==> config.mk <==
export PLATFORM = asap7
export DESIGN_NAME = cmp_seq_ctrl_flat
export DESIGN_NICKNAME = d
export VERILOG_FILES = /design/src/rtl/cmp_pkg.sv /design/src/rtl/cmp_seq_ctrl_if.sv /design/src/rtl/one_bit_comparator.sv /design/src/rtl/cmp_seq_ctrl.sv /design/src/flat_wrapper.sv
export SDC_FILE = /design/constraint.sdc
export NUM_CORES = 1
export LEC_CHECK = 0
export BUFFER_PORTS_ARGS = -buffer_cell BUFx2_ASAP7_75t_R
export CAP_MARGIN = 20
export CORE_ASPECT_RATIO = 0.5
export CORE_MARGIN = 1.5
export CORE_UTILIZATION = 51
export CORNER = TC
export CTS_CLUSTER_DIAMETER = 25
export CTS_CLUSTER_SIZE = 25
export DETAILED_ROUTE_END_ITERATION = 6
export PLACE_DENSITY = 0.74
export SETUP_SLACK_MARGIN = 10.0
export SYNTH_ARGS = -nofsm -noshare
export SYNTH_HDL_FRONTEND = slang
export SYNTH_SLANG_ARGS = --single-unit
==> constraint.sdc <==
# times in ps, capacitances in fF
create_clock -name clk -period 393 [get_ports clk]
set_input_delay 58.95 -clock clk [delete_from_list [all_inputs] [get_ports clk]]
set_output_delay 58.95 -clock clk [all_outputs]
set_load 5 [all_outputs]
==> src/rtl/cmp_pkg.sv <==
// Shared types and constants for the bit-serial magnitude compare sequencer.
// Holds the FSM state type, the result flag layout and the nibble-select code map.
package cmp_pkg;

  typedef enum logic [1:0] {
    IDLE = 2'd0,
    RUN  = 2'd1,
    DONE = 2'd2
  } state_t;

  // Result/accumulator flag bit positions.
  localparam int LO = 0;
  localparam int GO = 1;
  localparam int EO = 2;

  typedef logic [2:0] flags_t;

  localparam flags_t FLAGS_INIT = 3'b100;  // lo=0, go=0, eq=1

  // Nibble-select codes for the default 8-bit build.
  localparam int SEL_A_LO = 0;
  localparam int SEL_A_HI = 1;
  localparam int SEL_B_LO = 2;
  localparam int SEL_B_HI = 3;

  // Generic select code: A nibbles occupy the lower half of the code space, B the upper half.
  function automatic int sel_code(input logic is_b, input int nib_pos, input int nibs);
    return is_b ? (nibs + nib_pos) : nib_pos;
  endfunction

endpackage

==> src/rtl/cmp_seq_ctrl_if.sv <==
// Load/start/result bus of the compare sequencer.
// The front end (master) drives operands and start; the sequencer (slave) reports status.
interface cmp_seq_ctrl_if #(
  parameter int WIDTH = 8
);
  localparam int SEL_W = $clog2(WIDTH / 2);
  localparam int IDX_W = $clog2(WIDTH);

  logic [3:0]       nib;
  logic             ld_valid;
  logic [SEL_W-1:0] ld_sel;
  logic             ld_ready;
  logic             start;
  logic             busy;
  logic             done;
  logic             res_valid;
  logic             lo;
  logic             go;
  logic             eo;
  logic [IDX_W-1:0] bit_idx;

  modport master (
    output nib, ld_valid, ld_sel, start,
    input  ld_ready, busy, done, res_valid, lo, go, eo, bit_idx
  );

  modport slave (
    input  nib, ld_valid, ld_sel, start,
    output ld_ready, busy, done, res_valid, lo, go, eo, bit_idx
  );

endinterface

==> src/rtl/one_bit_comparator.sv <==
// One bit of a cascaded magnitude comparator: once a decision (lo/go) has been
// made at a more significant bit it is carried through unchanged.
module one_bit_comparator (
  input  logic a,
  input  logic b,
  input  logic lo_in,
  input  logic go_in,
  input  logic eo_in,
  output logic lo,
  output logic go,
  output logic eo
);

  assign lo = lo_in | (eo_in & ~a &  b);
  assign go = go_in | (eo_in &  a & ~b);
  assign eo = eo_in & ~(a ^ b);

endmodule

==> src/rtl/cmp_seq_ctrl.sv <==
// Sequencer for a bit-serial MSB-first magnitude compare of two WIDTH-bit operands
// loaded nibble by nibble; reports lo/go/eo with a one-cycle done pulse.
module cmp_seq_ctrl
  import cmp_pkg::*;
#(
  parameter int WIDTH      = 8,
  parameter int EARLY_EXIT = 1
) (
  input logic          clk,
  input logic          rst_n,
  cmp_seq_ctrl_if.slave bus
);

  localparam int NIBS  = WIDTH / 4;
  localparam int IDX_W = $clog2(WIDTH);
  localparam logic [IDX_W-1:0] IDX_MSB = IDX_W'(WIDTH - 1);

  state_t           state_q, state_d;
  logic [WIDTH-1:0] a_q, b_q;
  logic [IDX_W-1:0] idx_q;
  flags_t           acc_q;
  flags_t           stage;
  flags_t           res_q;
  logic             res_valid_q;
  logic             done_q;

  // ---------------------------------------------------------------------------
  // Serial bit stage: operand bits under bit_idx plus the running accumulator.
  // ---------------------------------------------------------------------------
  one_bit_comparator u_bit (
    .a     (a_q[idx_q]),
    .b     (b_q[idx_q]),
    .lo_in (acc_q[LO]),
    .go_in (acc_q[GO]),
    .eo_in (acc_q[EO]),
    .lo    (stage[LO]),
    .go    (stage[GO]),
    .eo    (stage[EO])
  );

  // ---------------------------------------------------------------------------
  // FSM
  // ---------------------------------------------------------------------------
  // NOTE: sequential state uses non-blocking assignments so every register
  // samples pre-edge values, independent of process evaluation order.
  always_ff @(posedge clk or negedge rst_n) begin
    if (!rst_n) state_q <= IDLE;
    else        state_q <= state_d;
  end

  // NOTE: state_d gets a default before the case so no path leaves it
  // unassigned, which would otherwise infer a latch.
  always_comb begin
    state_d = state_q;
    unique case (state_q)
      IDLE: if (bus.start) state_d = RUN;
      RUN: begin
        if (idx_q == '0)                                     state_d = DONE;
        else if ((EARLY_EXIT != 0) && (stage[LO] || stage[GO])) state_d = DONE;
      end
      DONE:    state_d = IDLE;
      default: state_d = IDLE;
    endcase
  end

  // ---------------------------------------------------------------------------
  // Operand registers: writable only while idle; a load and a start in the
  // same cycle both take effect, and the first compare sees the new nibble.
  // ---------------------------------------------------------------------------
  // NOTE: the operands are plain flops (not a RAM), so they take the async
  // reset and come up as zero.
  always_ff @(posedge clk or negedge rst_n) begin
    if (!rst_n) begin
      a_q <= '0;
      b_q <= '0;
    end else if (state_q == IDLE && bus.ld_valid) begin
      for (int n = 0; n < NIBS; n++) begin
        if (int'(bus.ld_sel) == sel_code(1'b0, n, NIBS)) a_q[n*4 +: 4] <= bus.nib;
        if (int'(bus.ld_sel) == sel_code(1'b1, n, NIBS)) b_q[n*4 +: 4] <= bus.nib;
      end
    end
  end

  // ---------------------------------------------------------------------------
  // Accumulator, bit index and result registers
  // ---------------------------------------------------------------------------
  always_ff @(posedge clk or negedge rst_n) begin
    if (!rst_n) begin
      acc_q       <= FLAGS_INIT;
      idx_q       <= IDX_MSB;
      res_q       <= '0;
      res_valid_q <= 1'b0;
      done_q      <= 1'b0;
    end else begin
      done_q <= 1'b0;
      unique case (state_q)
        IDLE: begin
          acc_q <= FLAGS_INIT;
          if (bus.start) begin
            idx_q       <= IDX_MSB;
            res_q       <= '0;
            res_valid_q <= 1'b0;
          end
        end
        RUN: begin
          acc_q <= stage;
          // Saturate at bit 0 so the index never wraps to the MSB.
          if (idx_q != '0) idx_q <= idx_q - IDX_W'(1);
        end
        DONE: begin
          res_q       <= acc_q;
          res_valid_q <= 1'b1;
          done_q      <= 1'b1;
        end
        default: ;
      endcase
    end
  end

  // ---------------------------------------------------------------------------
  // Outputs
  // ---------------------------------------------------------------------------
  assign bus.ld_ready  = (state_q == IDLE);
  assign bus.busy      = (state_q != IDLE);
  assign bus.done      = done_q;
  assign bus.res_valid = res_valid_q;
  assign bus.lo        = res_q[LO];
  assign bus.go        = res_q[GO];
  assign bus.eo        = res_q[EO];
  assign bus.bit_idx   = idx_q;

endmodule
==> src/flat_wrapper.sv <==
// flat-port wrapper written by rule: the top's interface ports become plain ports
module cmp_seq_ctrl_flat import cmp_pkg::*;
#(
  parameter int WIDTH      = 8,
  parameter int EARLY_EXIT = 1
)
  (clk, rst_n, bus_nib, bus_ld_valid, bus_ld_sel, bus_start, bus_ld_ready, bus_busy, bus_done, bus_res_valid, bus_lo, bus_go, bus_eo, bus_bit_idx);
  cmp_seq_ctrl_if #(.WIDTH(WIDTH)) bus_i ();
  input logic clk;
  input logic rst_n;
  input wire logic [$bits(bus_i.nib)-1:0] bus_nib;
  input wire logic [$bits(bus_i.ld_valid)-1:0] bus_ld_valid;
  input wire logic [$bits(bus_i.ld_sel)-1:0] bus_ld_sel;
  input wire logic [$bits(bus_i.start)-1:0] bus_start;
  output wire logic [$bits(bus_i.ld_ready)-1:0] bus_ld_ready;
  output wire logic [$bits(bus_i.busy)-1:0] bus_busy;
  output wire logic [$bits(bus_i.done)-1:0] bus_done;
  output wire logic [$bits(bus_i.res_valid)-1:0] bus_res_valid;
  output wire logic [$bits(bus_i.lo)-1:0] bus_lo;
  output wire logic [$bits(bus_i.go)-1:0] bus_go;
  output wire logic [$bits(bus_i.eo)-1:0] bus_eo;
  output wire logic [$bits(bus_i.bit_idx)-1:0] bus_bit_idx;
  assign bus_i.nib = bus_nib;
  assign bus_i.ld_valid = bus_ld_valid;
  assign bus_i.ld_sel = bus_ld_sel;
  assign bus_i.start = bus_start;
  assign bus_ld_ready = bus_i.ld_ready;
  assign bus_busy = bus_i.busy;
  assign bus_done = bus_i.done;
  assign bus_res_valid = bus_i.res_valid;
  assign bus_lo = bus_i.lo;
  assign bus_go = bus_i.go;
  assign bus_eo = bus_i.eo;
  assign bus_bit_idx = bus_i.bit_idx;
  cmp_seq_ctrl #(.WIDTH(WIDTH), .EARLY_EXIT(EARLY_EXIT)) u_core (.clk(clk), .rst_n(rst_n), .bus(bus_i));
endmodule
==> results by group, run 1 <==
Route
  – Drt wl/cell: roughly 1.7 um
  – DR vias: about 1.5k
  – Final wirelength: ~380 um
  – # DRC: 0
  – Iteration-0 DRC Markers: 50
  – First-pass DRT Iterations: 3
  – Post-DR vias/cell: 6.330
  – Routed Antenna Nets: 0

STA
  – Final Cycle Share: 0.8211
  – Final Hold Violating Endpoints: 0
  – Slew Viols, Final: 0
  – WHS: approximately 24 ps
  – Worst slew pin tran: 134.9 ps
  – Final setup fails: 0
  – RSZ-0062 raised after global routing: false
  – Fin Setup TNS: 0 ps
  – Peak Freq: 3.099 GHz
  – Worst clock skew: 4.120 ps
  – Tmin final: roughly 320 ps
  – Relative slew slack: 0.5786

Setup path
  – R2r worst-path depth: 6
  – Worst Setup Start Kind: flip-flop
  – Critical path origin: u_core.bus.bit_idx[0]$_DFFE_PN1P_
  – R2R Path End: u_core.acc_q[0]$_DFFE_PN0P_
  – Crit end category: flip-flop
  – CP dominant cell by count: OA211x2
  – Worst-path cell chain: INVx2 -> AO211x2 -> OA211x2 -> OA211x2 -> AND3x1 -> OA21x2
  – CP max FO: 16
  – CP max stage delay: between 100 and 150 ps
  – Worst setup path category: reg2reg
  – CP max stage cell: DFFASRHQNx1
  – R2r setup slk: 70 ps
  – CP Data Required Time: between 400 and 500 ps
  – CP arrival: about 360 ps
  – Worst r2r src: u_core.bus.bit_idx[0]$_DFFE_PN1P_

Clock tree
  – # Post-CTS Setup Buffers: 0
  – Cts hold-fix bufs: 0
  – Root Buffer: BUFx2
  – TritonCTS clock tree: done
  – H-tree levels: 2
  – Later-pin clock latency in the skew report: between 40 and 50 ps
  – Clk buf depth: 2
  – CTS buffer count: 5
  – Post-CTS Resized: 0
  – CTS sink cnt: 29
  – Clk slew on worst S/H paths: about 27 ps

Placement
  – Dpl hpwl: between 200 and 300 um
  – Routability cong.: 0.5002
  – # port buffers: 19

Yosys
  – Post-synth top area cell: DFFASRHQNx1
  – Mapped Area: around 22 um^2
  – Yosys top cell area share: 0.4987
  – #FFs+latches synth: 29
  – Sequential fraction of the synthesis area: 0.4987
  – Post-Syn Instances: ~150
  – Mapped Avg Cell Area: ~0.15 um^2
  – Top cells by area, synth: DFFASRHQNx1 50%, AO21x1 7.9%, NOR2x1 6.0%
  – Synth Warn #: 1
  – Count of cell types in the netlist: 23

Floorplan
  – Die X: between 10 and 15 um
  – Initial Util: 0.5526
  – Die ar.: around 94 um^2
  – # rows: 16
  – I/O pin cnt: 20
  – Core area: roughly 40 um^2
  – Die H: roughly 7.6 um

Flow run
  – MaxCap Viol Count: 0

Global route
  – Vias in the first global route: ~1.3k
  – Grt ovf: 0
  – GRT Overall Usage: 0.05314
  – First-pass GRT wire length: 632 um
  – Largest net degree at the start of global routing: 30

Cells and area
  – Final net count: about 210
  – Fraction of layout cells with a size suffix above 1: 0.2727
  – Diodes inserted: 0
  – Area grow syn2layout: 16.00%

Power
  – Power density cells: ~18,000 nW/um^2
  – Maximum VDD drop: ~4.5 mV
  – Lkg Pwr: between 15 and 20 nW

Run status
  – Outcome: finished, final reports clean

Hold path
  – Hold WC Path Type: in2async
## cells in the mapped netlist, drive strengths merged
master,n
AND3,3
AND2,5
DFFASRHQN,29
AOI211,1
OA211,7
AO211,2
NOR2,15
OAI22,4
AO21,20
BUF,9
NAND2,12
AO221,1
INV,23
OR3,3
OR4,1
OA21,10
TIEHI,1
OAI21,2
AND4,4
## kinds of logic (layout without fill, tap and decap cells)
group / after synthesis / count (layout) / share of synthesized area
and+or+nand+nor: 43 / 43 / 0.1739
AOI/OAI and AO/OA: 47 / 47 / 0.2354
buffers and inverters: 32 / 50 / 0.08995
DFF: 29 / 29 / 0.4987
other: 1 / 29 / 0.001984
## how the worst max path moves through the flow
stage / slack [ps] / endpoint / depth (start not counted)
floorplan: 112 / u_core.state_q[0]$_DFFE_PN0P_ / 8
global placement: 79 / u_core.state_q[0]$_DFFE_PN0P_ / 6
detailed placement: 73 / u_core.state_q[0]$_DFFE_PN0P_ / 6
CTS: 72 / u_core.acc_q[0]$_DFFE_PN0P_ / 6
global route: 63 / u_core.acc_q[0]$_DFFE_PN0P_ / 6
finish: 70 / u_core.acc_q[0]$_DFFE_PN0P_ / 6
## cell type report
class / instances / area (um^2)
fill: 218 / 14.32
sequential: 29 / 10.99
multi-input combinational: 90 / 9.025
timing repair buffer: 19 / 1.385
tie: 29 / 1.268
inverter: 23 / 1.050
tap: 32 / 0.9331
clock buffer: 8 / 0.9185
## worst max-delay path, delay by kind of cell, from the launching register on
family	cells	cell delay [ps]
AO/OA/AOI/OAI	4	120
flip-flops	1	113
buffers and inverters	1	42
AND/OR/NAND/NOR	1	27
## cell usage in the layout (no fill, tap or decap)
master        n
OR3x1         3
INVx1        20
AND3x1        3
NAND2x1      12
OAI22x1       4
AND4x1        4
DFFASRHQNx1  29
AOI211x1      1
INVx2         3
OR4x1         1
TIEHIx1      29
AND2x2        5
BUFx2        24
BUFx8         2
AO21x1       20
BUFx10        1
NOR2x1       15
OAI21x1       2
OA21x2       10
AO211x2       2
AO221x1       1
OA211x2       7
## state kept, by name, summed over array words and instances, names as in the netlist
| register | count |
|---|---|
| u_core.state_q | 2 |
| u_core.bus.done | 1 |
| u_core.bus.res_valid | 1 |
| u_core.res_q | 3 |
| u_core.a_q | 8 |
| u_core.acc_q | 3 |
| u_core.bus.bit_idx | 3 |
| u_core.b_q | 8 |
## through the flow
step / power (mW) / instance area, um^2 / setup WS [ps] / instances / utilization
2_1_floorplan: 0.3664 / 23.27 / 111.8 / 180 / -
3_3_place_gp: 0.3835 / 24.65 / 78.68 / 222 / 0.6181
3_5_place_dp: 0.3867 / 24.65 / 73.44 / 222 / 0.6181
4_1_cts: 0.4551 / 25.57 / 71.99 / 230 / 0.6411
5_1_grt: 0.4698 / 25.57 / 62.59 / 230 / 0.6411
6_report: 0.4530 / 25.57 / 70.33 / 230 / 0.6411
## routing by layer
metal	GRT usage	vias to the layer above	wire length (um)
M7	0	-	0
M6	0	0	0
M1	-	562	-
M5	0.01714	0	9
M4	0.02545	15	42
M2	0.1225	787	153
M3	0.09615	92	174
## power breakdown
| part | switching [mW] | internal (mW) | total, mW |
|---|---|---|---|
| clock | 0.0288 | 0.0404 | 0.0691 |
| combinational | 0.102 | 0.100 | 0.203 |
| sequential | 0.0435 | 0.138 | 0.181 |
No activity file was read; power rests on OpenSTA's default activity.
==> run 2: changes to the inputs <==
--- a/config.mk
+++ b/config.mk
@@ -5,6 +5,7 @@
 export SDC_FILE = /design/constraint.sdc
 export NUM_CORES = 1
 export LEC_CHECK = 0
+export ABC_AREA = 1
 export BUFFER_PORTS_ARGS = -buffer_cell BUFx2_ASAP7_75t_R
 export CAP_MARGIN = 20
 export CORE_ASPECT_RATIO = 0.5
@@ -14,7 +15,7 @@
 export CTS_CLUSTER_DIAMETER = 25
 export CTS_CLUSTER_SIZE = 25
 export DETAILED_ROUTE_END_ITERATION = 6
-export PLACE_DENSITY = 0.74
+export PLACE_DENSITY = 0.76
 export SETUP_SLACK_MARGIN = 10.0
 export SYNTH_ARGS = -nofsm -noshare
 export SYNTH_HDL_FRONTEND = slang
==> constraint.sdc (replaced) <==
# times in ps, capacitances in fF
create_clock -name clk -period 281 [get_ports clk]
set_input_delay 42.15 -clock clk [delete_from_list [all_inputs] [get_ports clk]]
set_output_delay 42.15 -clock clk [all_outputs]
set_load 5 [all_outputs]
==> run 2 against run 1 <==
Critical path depth rose by 4. Global-route usage about the same. Fmax is 21% higher. Largest cell class unchanged. Clock power is 38% higher. Register-to-register slack worse by 55 ps. Highest routed layer unchanged. Combinational power rose by 110%. Clock skew rose by 1.4 ps.
==> results by group, run 2 <==
Run status
  – Outcome: finished, final reports clean

Yosys
  – Count of cell types in the netlist: 23
  – Most common cell in the netlist: DFFASRHQNx1
  – Synth Warn #: 1
  – Post-Syn Instances: 161
  – Fraction of registers with async set/reset: 1.000
  – #FFs+latches synth: 29
  – Yosys top cell area share: 0.4766
  – Top cells by area, synth: DFFASRHQNx1 48%, NOR2x1 9.9%, AO21x1 7.2%
  – Post-synth top area cell: DFFASRHQNx1
  – Mapped Area: 23.07 um^2
  – Synth cell count leaders: 29 x DFFASRHQNx1, 26 x NOR2x1, 19 x AO21x1
  – Main synth FF type: DFFASRHQNx1
  – Mapped Avg Cell Area: 0.1433 um^2
  – Sequential fraction of the synthesis area: 0.4766

Setup path
  – CP max FO: 6
  – CP arrival: between 200 and 300 ps
  – Worst r2r src: u_core.bus.bit_idx[0]$_DFFE_PN1P_
  – R2r setup slk: 15 ps
  – Worst Setup Start Kind: flip-flop
  – R2r worst-path depth: 10
  – CP Data Required Time: 313 ps
  – Worst setup path category: reg2reg
  – R2R Path End: u_core.state_q[1]$_DFFE_PN0P_
  – Crit end category: flip-flop

Placement
  – Total placed cells including tap cells: approximately 240
  – Placed cell areas: roughly 26 um^2
  – # port buffers: 19
  – Dpl hpwl: ~290 um
  – Routability cong.: between 0.5 and 0.6

Power
  – Int Pwr: roughly 430 uW
  – Comb pwr share: 0.560
  – Lkg Pwr: about 17 nW
  – Sequential share of power: 0.318
  – Switch share: 0.4430
  – Maximum VDD drop: approximately 7.4 mV
  – Psw: ~340 uW
  – Clock Power Share: 0.123
  – Power density cells: about 28,000 nW/um^2

Clock tree
  – Later-pin clock latency in the skew report: 51 ps
  – TritonCTS clock tree: done
  – Root Buffer: BUFx2
  – H-tree levels: 2
  – CTS sink cnt: 29
  – Clk buf depth: 2
  – Clk slew on worst S/H paths: around 32 ps
  – CTS buffer count: 5
  – Cts hold-fix bufs: 0

Route
  – Post-DR vias/cell: 5.968
  – # DRC: 0
  – Routed Antenna Nets: 0
  – First-pass DRT Iterations: 2
  – DR vias: about 1.5k
  – Iteration-0 DRC Markers: 36
  – Drt wl/cell: 1.534 um
  – Final wirelength: about 390 um

Global route
  – First-pass GRT wire length: ~650 um
  – Largest net degree at the start of global routing: 30
  – GRT Overall Usage: 0.05335
  – Grt ovf: 0
  – Vias in the first global route: ~1.4k

Cells and area
  – Fraction of layout cells with a size suffix above 1: 0.2396
  – Final net count: between 200 and 250
  – Diodes inserted: 0
  – Largest registers: u_core.a_q: 8 flops, u_core.b_q: 8 flops
  – Fin cells: roughly 250
  – Area grow syn2layout: 19.02%
  – Most frequent cells in the layout: 29 x DFFASRHQNx1, 29 x TIEHIx1, 26 x NOR2x1
  – Final instance area: 27.45 um^2

STA
  – Tmin final: around 270 ps
  – Worst slew pin tran: roughly 130 ps
  – Fin Setup TNS: 0 ps
  – Final setup fails: 0
  – Slew Viols, Final: 0
  – Peak Freq: 3.760 GHz
  – Final Hold Violating Endpoints: 0
  – Final Cycle Share: 0.9466
  – Relative slew slack: 0.5822
  – Worst clock skew: approximately 5.5 ps
  – RSZ-0062 raised after global routing: true

Floorplan
  – Die X: roughly 13 um
  – Initial Util: 0.5318
  – Die H: about 7.8 um
  – Die ar.: 97.02 um^2
  – # rows: 17
  – I/O pin cnt: 20
  – Core area: 43.38 um^2

Hold path
  – Hold WC Path Type: in2async

Flow run
  – MaxCap Viol Count: 0
-- run 2: metrics by stage --
stage	power (mW)	setup WS [ps]	utilization	hold slack, ps
after global routing	0.8065	7.523	0.6329	6.686
after floorplan	0.6185	16.64	-	15.48
after detailed placement	0.6635	22.54	0.6013	68.27
final	0.7772	15.01	0.6329	5.635
after CTS	0.7625	14.74	0.6252	8.876
after global placement	0.6585	25.65	0.6013	67.45
-- run 2: cell families after synthesis --
logic type / Yosys count / synth area share
flip-flops: 29 / 0.4766
AND/OR/NAND/NOR: 55 / 0.2225
buffers and inverters: 30 / 0.08850
AO/OA/AOI/OAI: 45 / 0.2029
XOR/XNOR: 1 / 0.007585
other: 1 / 0.001896
-- run 2: worst max-delay path by stage --
stage                                                  from                             to  slack (ps)  cells after the start
after floorplan           u_core.bus.bit_idx[0]$_DFFE_PN1P_  u_core.state_q[0]$_DFFE_PN0P_          17                      9
after global placement    u_core.bus.bit_idx[0]$_DFFE_PN1P_  u_core.state_q[1]$_DFFE_PN0P_          26                     10
after detailed placement  u_core.bus.bit_idx[0]$_DFFE_PN1P_    u_core.acc_q[0]$_DFFE_PN0P_          23                     10
after CTS                 u_core.bus.bit_idx[0]$_DFFE_PN1P_    u_core.acc_q[0]$_DFFE_PN0P_          15                     10
after global routing      u_core.bus.bit_idx[0]$_DFFE_PN1P_  u_core.state_q[1]$_DFFE_PN0P_           8                     10
final                     u_core.bus.bit_idx[0]$_DFFE_PN1P_  u_core.state_q[1]$_DFFE_PN0P_          15                     10
-- run 2: power groups by stage --
stage               clock network, mW  registers (mW)  logic, mW
CTS                            0.0945           0.246      0.422
finish                         0.0953           0.247      0.435
global route                   0.0992           0.250      0.457
floorplan                           0           0.247      0.371
global placement                    0           0.253      0.406
detailed placement                  0           0.253      0.411
-- run 2: area by class of cell --
class / instances / area (um^2)
repair buffers: 28 / 2.289
multi-input cells: 101 / 9.987
inverters: 22 / 1.064
fillers: 246 / 15.92
well taps: 34 / 0.9914
clock inverters: 1 / 0.08748
tie cells: 29 / 1.268
clock buffers: 7 / 0.7727
flip-flops and latches: 29 / 10.99
-- run 2: timing repair --
| item | in CTS | in global routing |
|---|---|---|
| hold endpoints to repair | 0 | 0 |
| gates cloned | 0 | 1 |
| gates resized for setup | 0 | 3 |
| setup buffers | 2 | 2 |
| setup endpoints to repair | 1 | 3 |
| pin swaps | 0 | 6 |
-- run 2: per-layer routing --
| metal | vias to the layer above | routed length, um | global-route usage | share of wire |
|---|---|---|---|---|
| M2 | 825 | 158 | 0.1199 | 0.41 |
| M4 | 17 | 29 | 0.02210 | 0.075 |
| M7 | - | 0 | 0 | 0 |
| M6 | 0 | 0 | 0 | 0 |
| M5 | 0 | 13 | 0.01901 | 0.034 |
| M1 | 589 | - | - | - |
| M3 | 67 | 184 | 0.1006 | 0.48 |
-- run 2: critical path: stages, from the launching register on --
cell and delay, ps:
DFFASRHQNx1 70, BUFx6f 29, BUFx6f 18, AOI21x1 9
AND2x2 22, OAI21x1 12, NAND2x2 22, NAND2x1 14
OAI21x1 19, NOR2x1 15, AOI21x1 14
==> run 3: changes to the inputs <==
--- a/config.mk
+++ b/config.mk
@@ -6,7 +6,6 @@
 export NUM_CORES = 1
 export LEC_CHECK = 0
 export ABC_AREA = 1
-export BUFFER_PORTS_ARGS = -buffer_cell BUFx2_ASAP7_75t_R
 export CAP_MARGIN = 20
 export CORE_ASPECT_RATIO = 0.5
 export CORE_MARGIN = 1.5
@@ -15,7 +14,8 @@
 export CTS_CLUSTER_DIAMETER = 25
 export CTS_CLUSTER_SIZE = 25
 export DETAILED_ROUTE_END_ITERATION = 6
-export PLACE_DENSITY = 0.76
+export DONT_BUFFER_PORTS = 1
+export PLACE_DENSITY = 0.72
 export SETUP_SLACK_MARGIN = 10.0
 export SYNTH_ARGS = -nofsm -noshare
 export SYNTH_HDL_FRONTEND = slang
==> run 3 against run 2 <==
First-iteration DRC count up 64%. Largest cell class unchanged. Critical path depth unchanged. Design area down 2.9%. Combinational power down 4%. Total power down 2.3%. Wire length up 2.3%. Final cell count down 4.4%.
==> results by group, run 3 (synthesis results as in run 2) <==
Route
  – # DRC: 0
  – Drt wl/cell: 1.642 um
  – DR vias: between 1k and 1.5k
  – Routed Antenna Nets: 0
  – Iteration-0 DRC Markers: 59
  – Post-DR vias/cell: a little under 6
  – First-pass DRT Iterations: 3
  – Final wirelength: ~390 um

Power
  – Power density cells: around 28,000 nW/um^2
  – Power Total: approximately 760 uW
  – Maximum VDD drop: just over 7 mV
  – Lkg Pwr: 16.18 nW

Global route
  – Largest net degree at the start of global routing: 30
  – GRT Overall Usage: 0.05395
  – Vias in the first global route: approximately 1.3k
  – Grt ovf: 0
  – First-pass GRT wire length: about 650 um

Cells and area
  – Largest registers: u_core.a_q: 8 flops, u_core.b_q: 8 flops
  – Fraction of layout cells with a size suffix above 1: 0.1990
  – Most frequent cells in the layout: 29 x DFFASRHQNx1, 29 x TIEHIx1, 26 x NOR2x1
  – Diodes inserted: 0
  – Area grow syn2layout: 15.61%
  – Filler Cell Count: about 230
  – Final net count: around 220

Setup path
  – CP max stage delay: ~70 ps
  – R2r worst-path depth: 10
  – CP max stage cell: DFFASRHQNx1
  – Worst r2r src: u_core.bus.bit_idx[0]$_DFFE_PN1P_
  – Worst-path cell chain: BUFx6f -> INVx8 -> NAND2x1 -> AND2x2 -> OAI21x1 -> NAND2x2 -> NOR2x1 -> AOI21x1 -> INVx2 -> OA21x2
  – Critical path depth: 10
  – Crit path max-delay family: flip-flops
  – Critical path origin: u_core.bus.bit_idx[0]$_DFFE_PN1P_
  – CP max FO: 7
  – CP arrival: ~300 ps
  – CP bufs+invs: 3
  – Worst Setup Start Kind: flip-flop
  – Worst setup path category: reg2reg
  – Crit end category: flip-flop
  – CP Data Required Time: roughly 320 ps

STA
  – RSZ-0062 raised after global routing: true
  – Fin Setup TNS: 0 ps
  – Peak Freq: 3.779 GHz
  – Relative slew slack: 0.5812
  – Slew Viols, Final: 0
  – Final Hold Violating Endpoints: 0
  – Worst slew pin tran: 134.0 ps
  – Final WS setup: 16.36 ps
  – Final setup fails: 0
  – Tmin final: between 200 and 300 ps
  – Worst clock skew: 4.321 ps
  – Final Cycle Share: 0.9418

Clock tree
  – H-tree levels: 2
  – CTS buffer count: 5
  – Clk buf depth: 2
  – Later-pin clock latency in the skew report: 51 ps
  – TritonCTS clock tree: done
  – Root Buffer: BUFx2
  – Clk slew on worst S/H paths: 29 ps
  – CTS sink cnt: 29

Hold path
  – Hold path start: bus_start
  – Worst Hold Path Cells: 2
  – Hold WC Path Type: in2reg

Floorplan
  – Die H: 7.755 um
  – Core area: 43.38 um^2
  – Die X: roughly 13 um
  – I/O pin cnt: 20
  – Die ar.: ~97 um^2
  – Initial Util: 0.5318
  – # rows: 17

Run status
  – Outcome: finished, final reports clean

Placement
  – DP Worst Slack: 14.28 ps
  – Routability cong.: between 0.4 and 0.5
  – # port buffers: 0
  – Dpl hpwl: just under 300 um

Flow run
  – MaxCap Viol Count: 0
-- run 3: changes by cell type in the layout (fill, tap and decap cells not counted) --
| cell | change |
|---|---|
| BUFx2 | -13 |
| BUFx3 | +2 |
| BUFx6f | -1 |
| INVx4 | +1 |
| INVx5 | -1 |
| INVx8 | +1 |
-- run 3: final cells by class --
type	count	area (um^2)	share of cell area
Sequential cell	29	10.99	0.4122
Timing Repair Buffer	16	1.371	0.05139
Clock inverter	1	0.08748	0.003280
Tap cell	34	0.9914	0.03718
Tie cell	29	1.268	0.04757
Inverter	22	1.108	0.04155
Clock buffer	7	0.7727	0.02898
Timing Repair inverter	1	0.08748	0.003280
Multi-Input combinational cell	101	9.987	0.3745
-- run 3: where the power goes --
part	internal, mW	switching, mW
Combinational	0.168	0.251
Sequential	0.199	0.0467
Clock	0.0494	0.0450
-- run 3: per-stage QoR --
stage,cells,instance area [um^2],utilization,hold WS (ps)
5_1_grt,240,26.67,0.6148,0.2789
3_3_place_gp,222,24.96,0.5755,19.24
3_5_place_dp,222,24.96,0.5755,19.53
6_report,240,26.67,0.6148,1.392
2_1_floorplan,189,24.29,-,15.48
4_1_cts,238,26.46,0.6101,2.114
-- run 3: metal layers --
metal / routed length (um) / GRT usage / part of all wire / up-vias
M1: - / - / - / 567
M2: 154 / 0.1208 / 0.39 / 754
M3: 189 / 0.1019 / 0.48 / 68
M4: 34 / 0.02210 / 0.086 / 14
M5: 16 / 0.01989 / 0.041 / 0
M6: 0 / 0 / 0 / 0
M7: 0 / 0 / 0 / -
-- run 3: path summary, 6_finish.rpt --
path | endpoint | slack, ps
max reg2reg | u_core.acc_q[0]$_DFFE_PN0P_ | 16
min reg2reg | u_core.acc_q[1]$_DFFE_PN0P_ | 73
max in group asynchronous | u_core.bus.bit_idx[0]$_DFFE_PN1P_ | 205
min | u_core.state_q[0]$_DFFE_PN0P_ | 1
min in group asynchronous | u_core.res_q[0]$_DFFE_PN0P_ | 9
max | u_core.acc_q[0]$_DFFE_PN0P_ | 16
-- run 3: repair_timing --
action,in CTS,in global routing
gates resized for setup,1,3
endpoints found under the hold margin,45,0
hold buffers,5,0
gates cloned,0,2
pin swaps,0,3
setup buffers,3,0
endpoints found under the setup margin,2,3
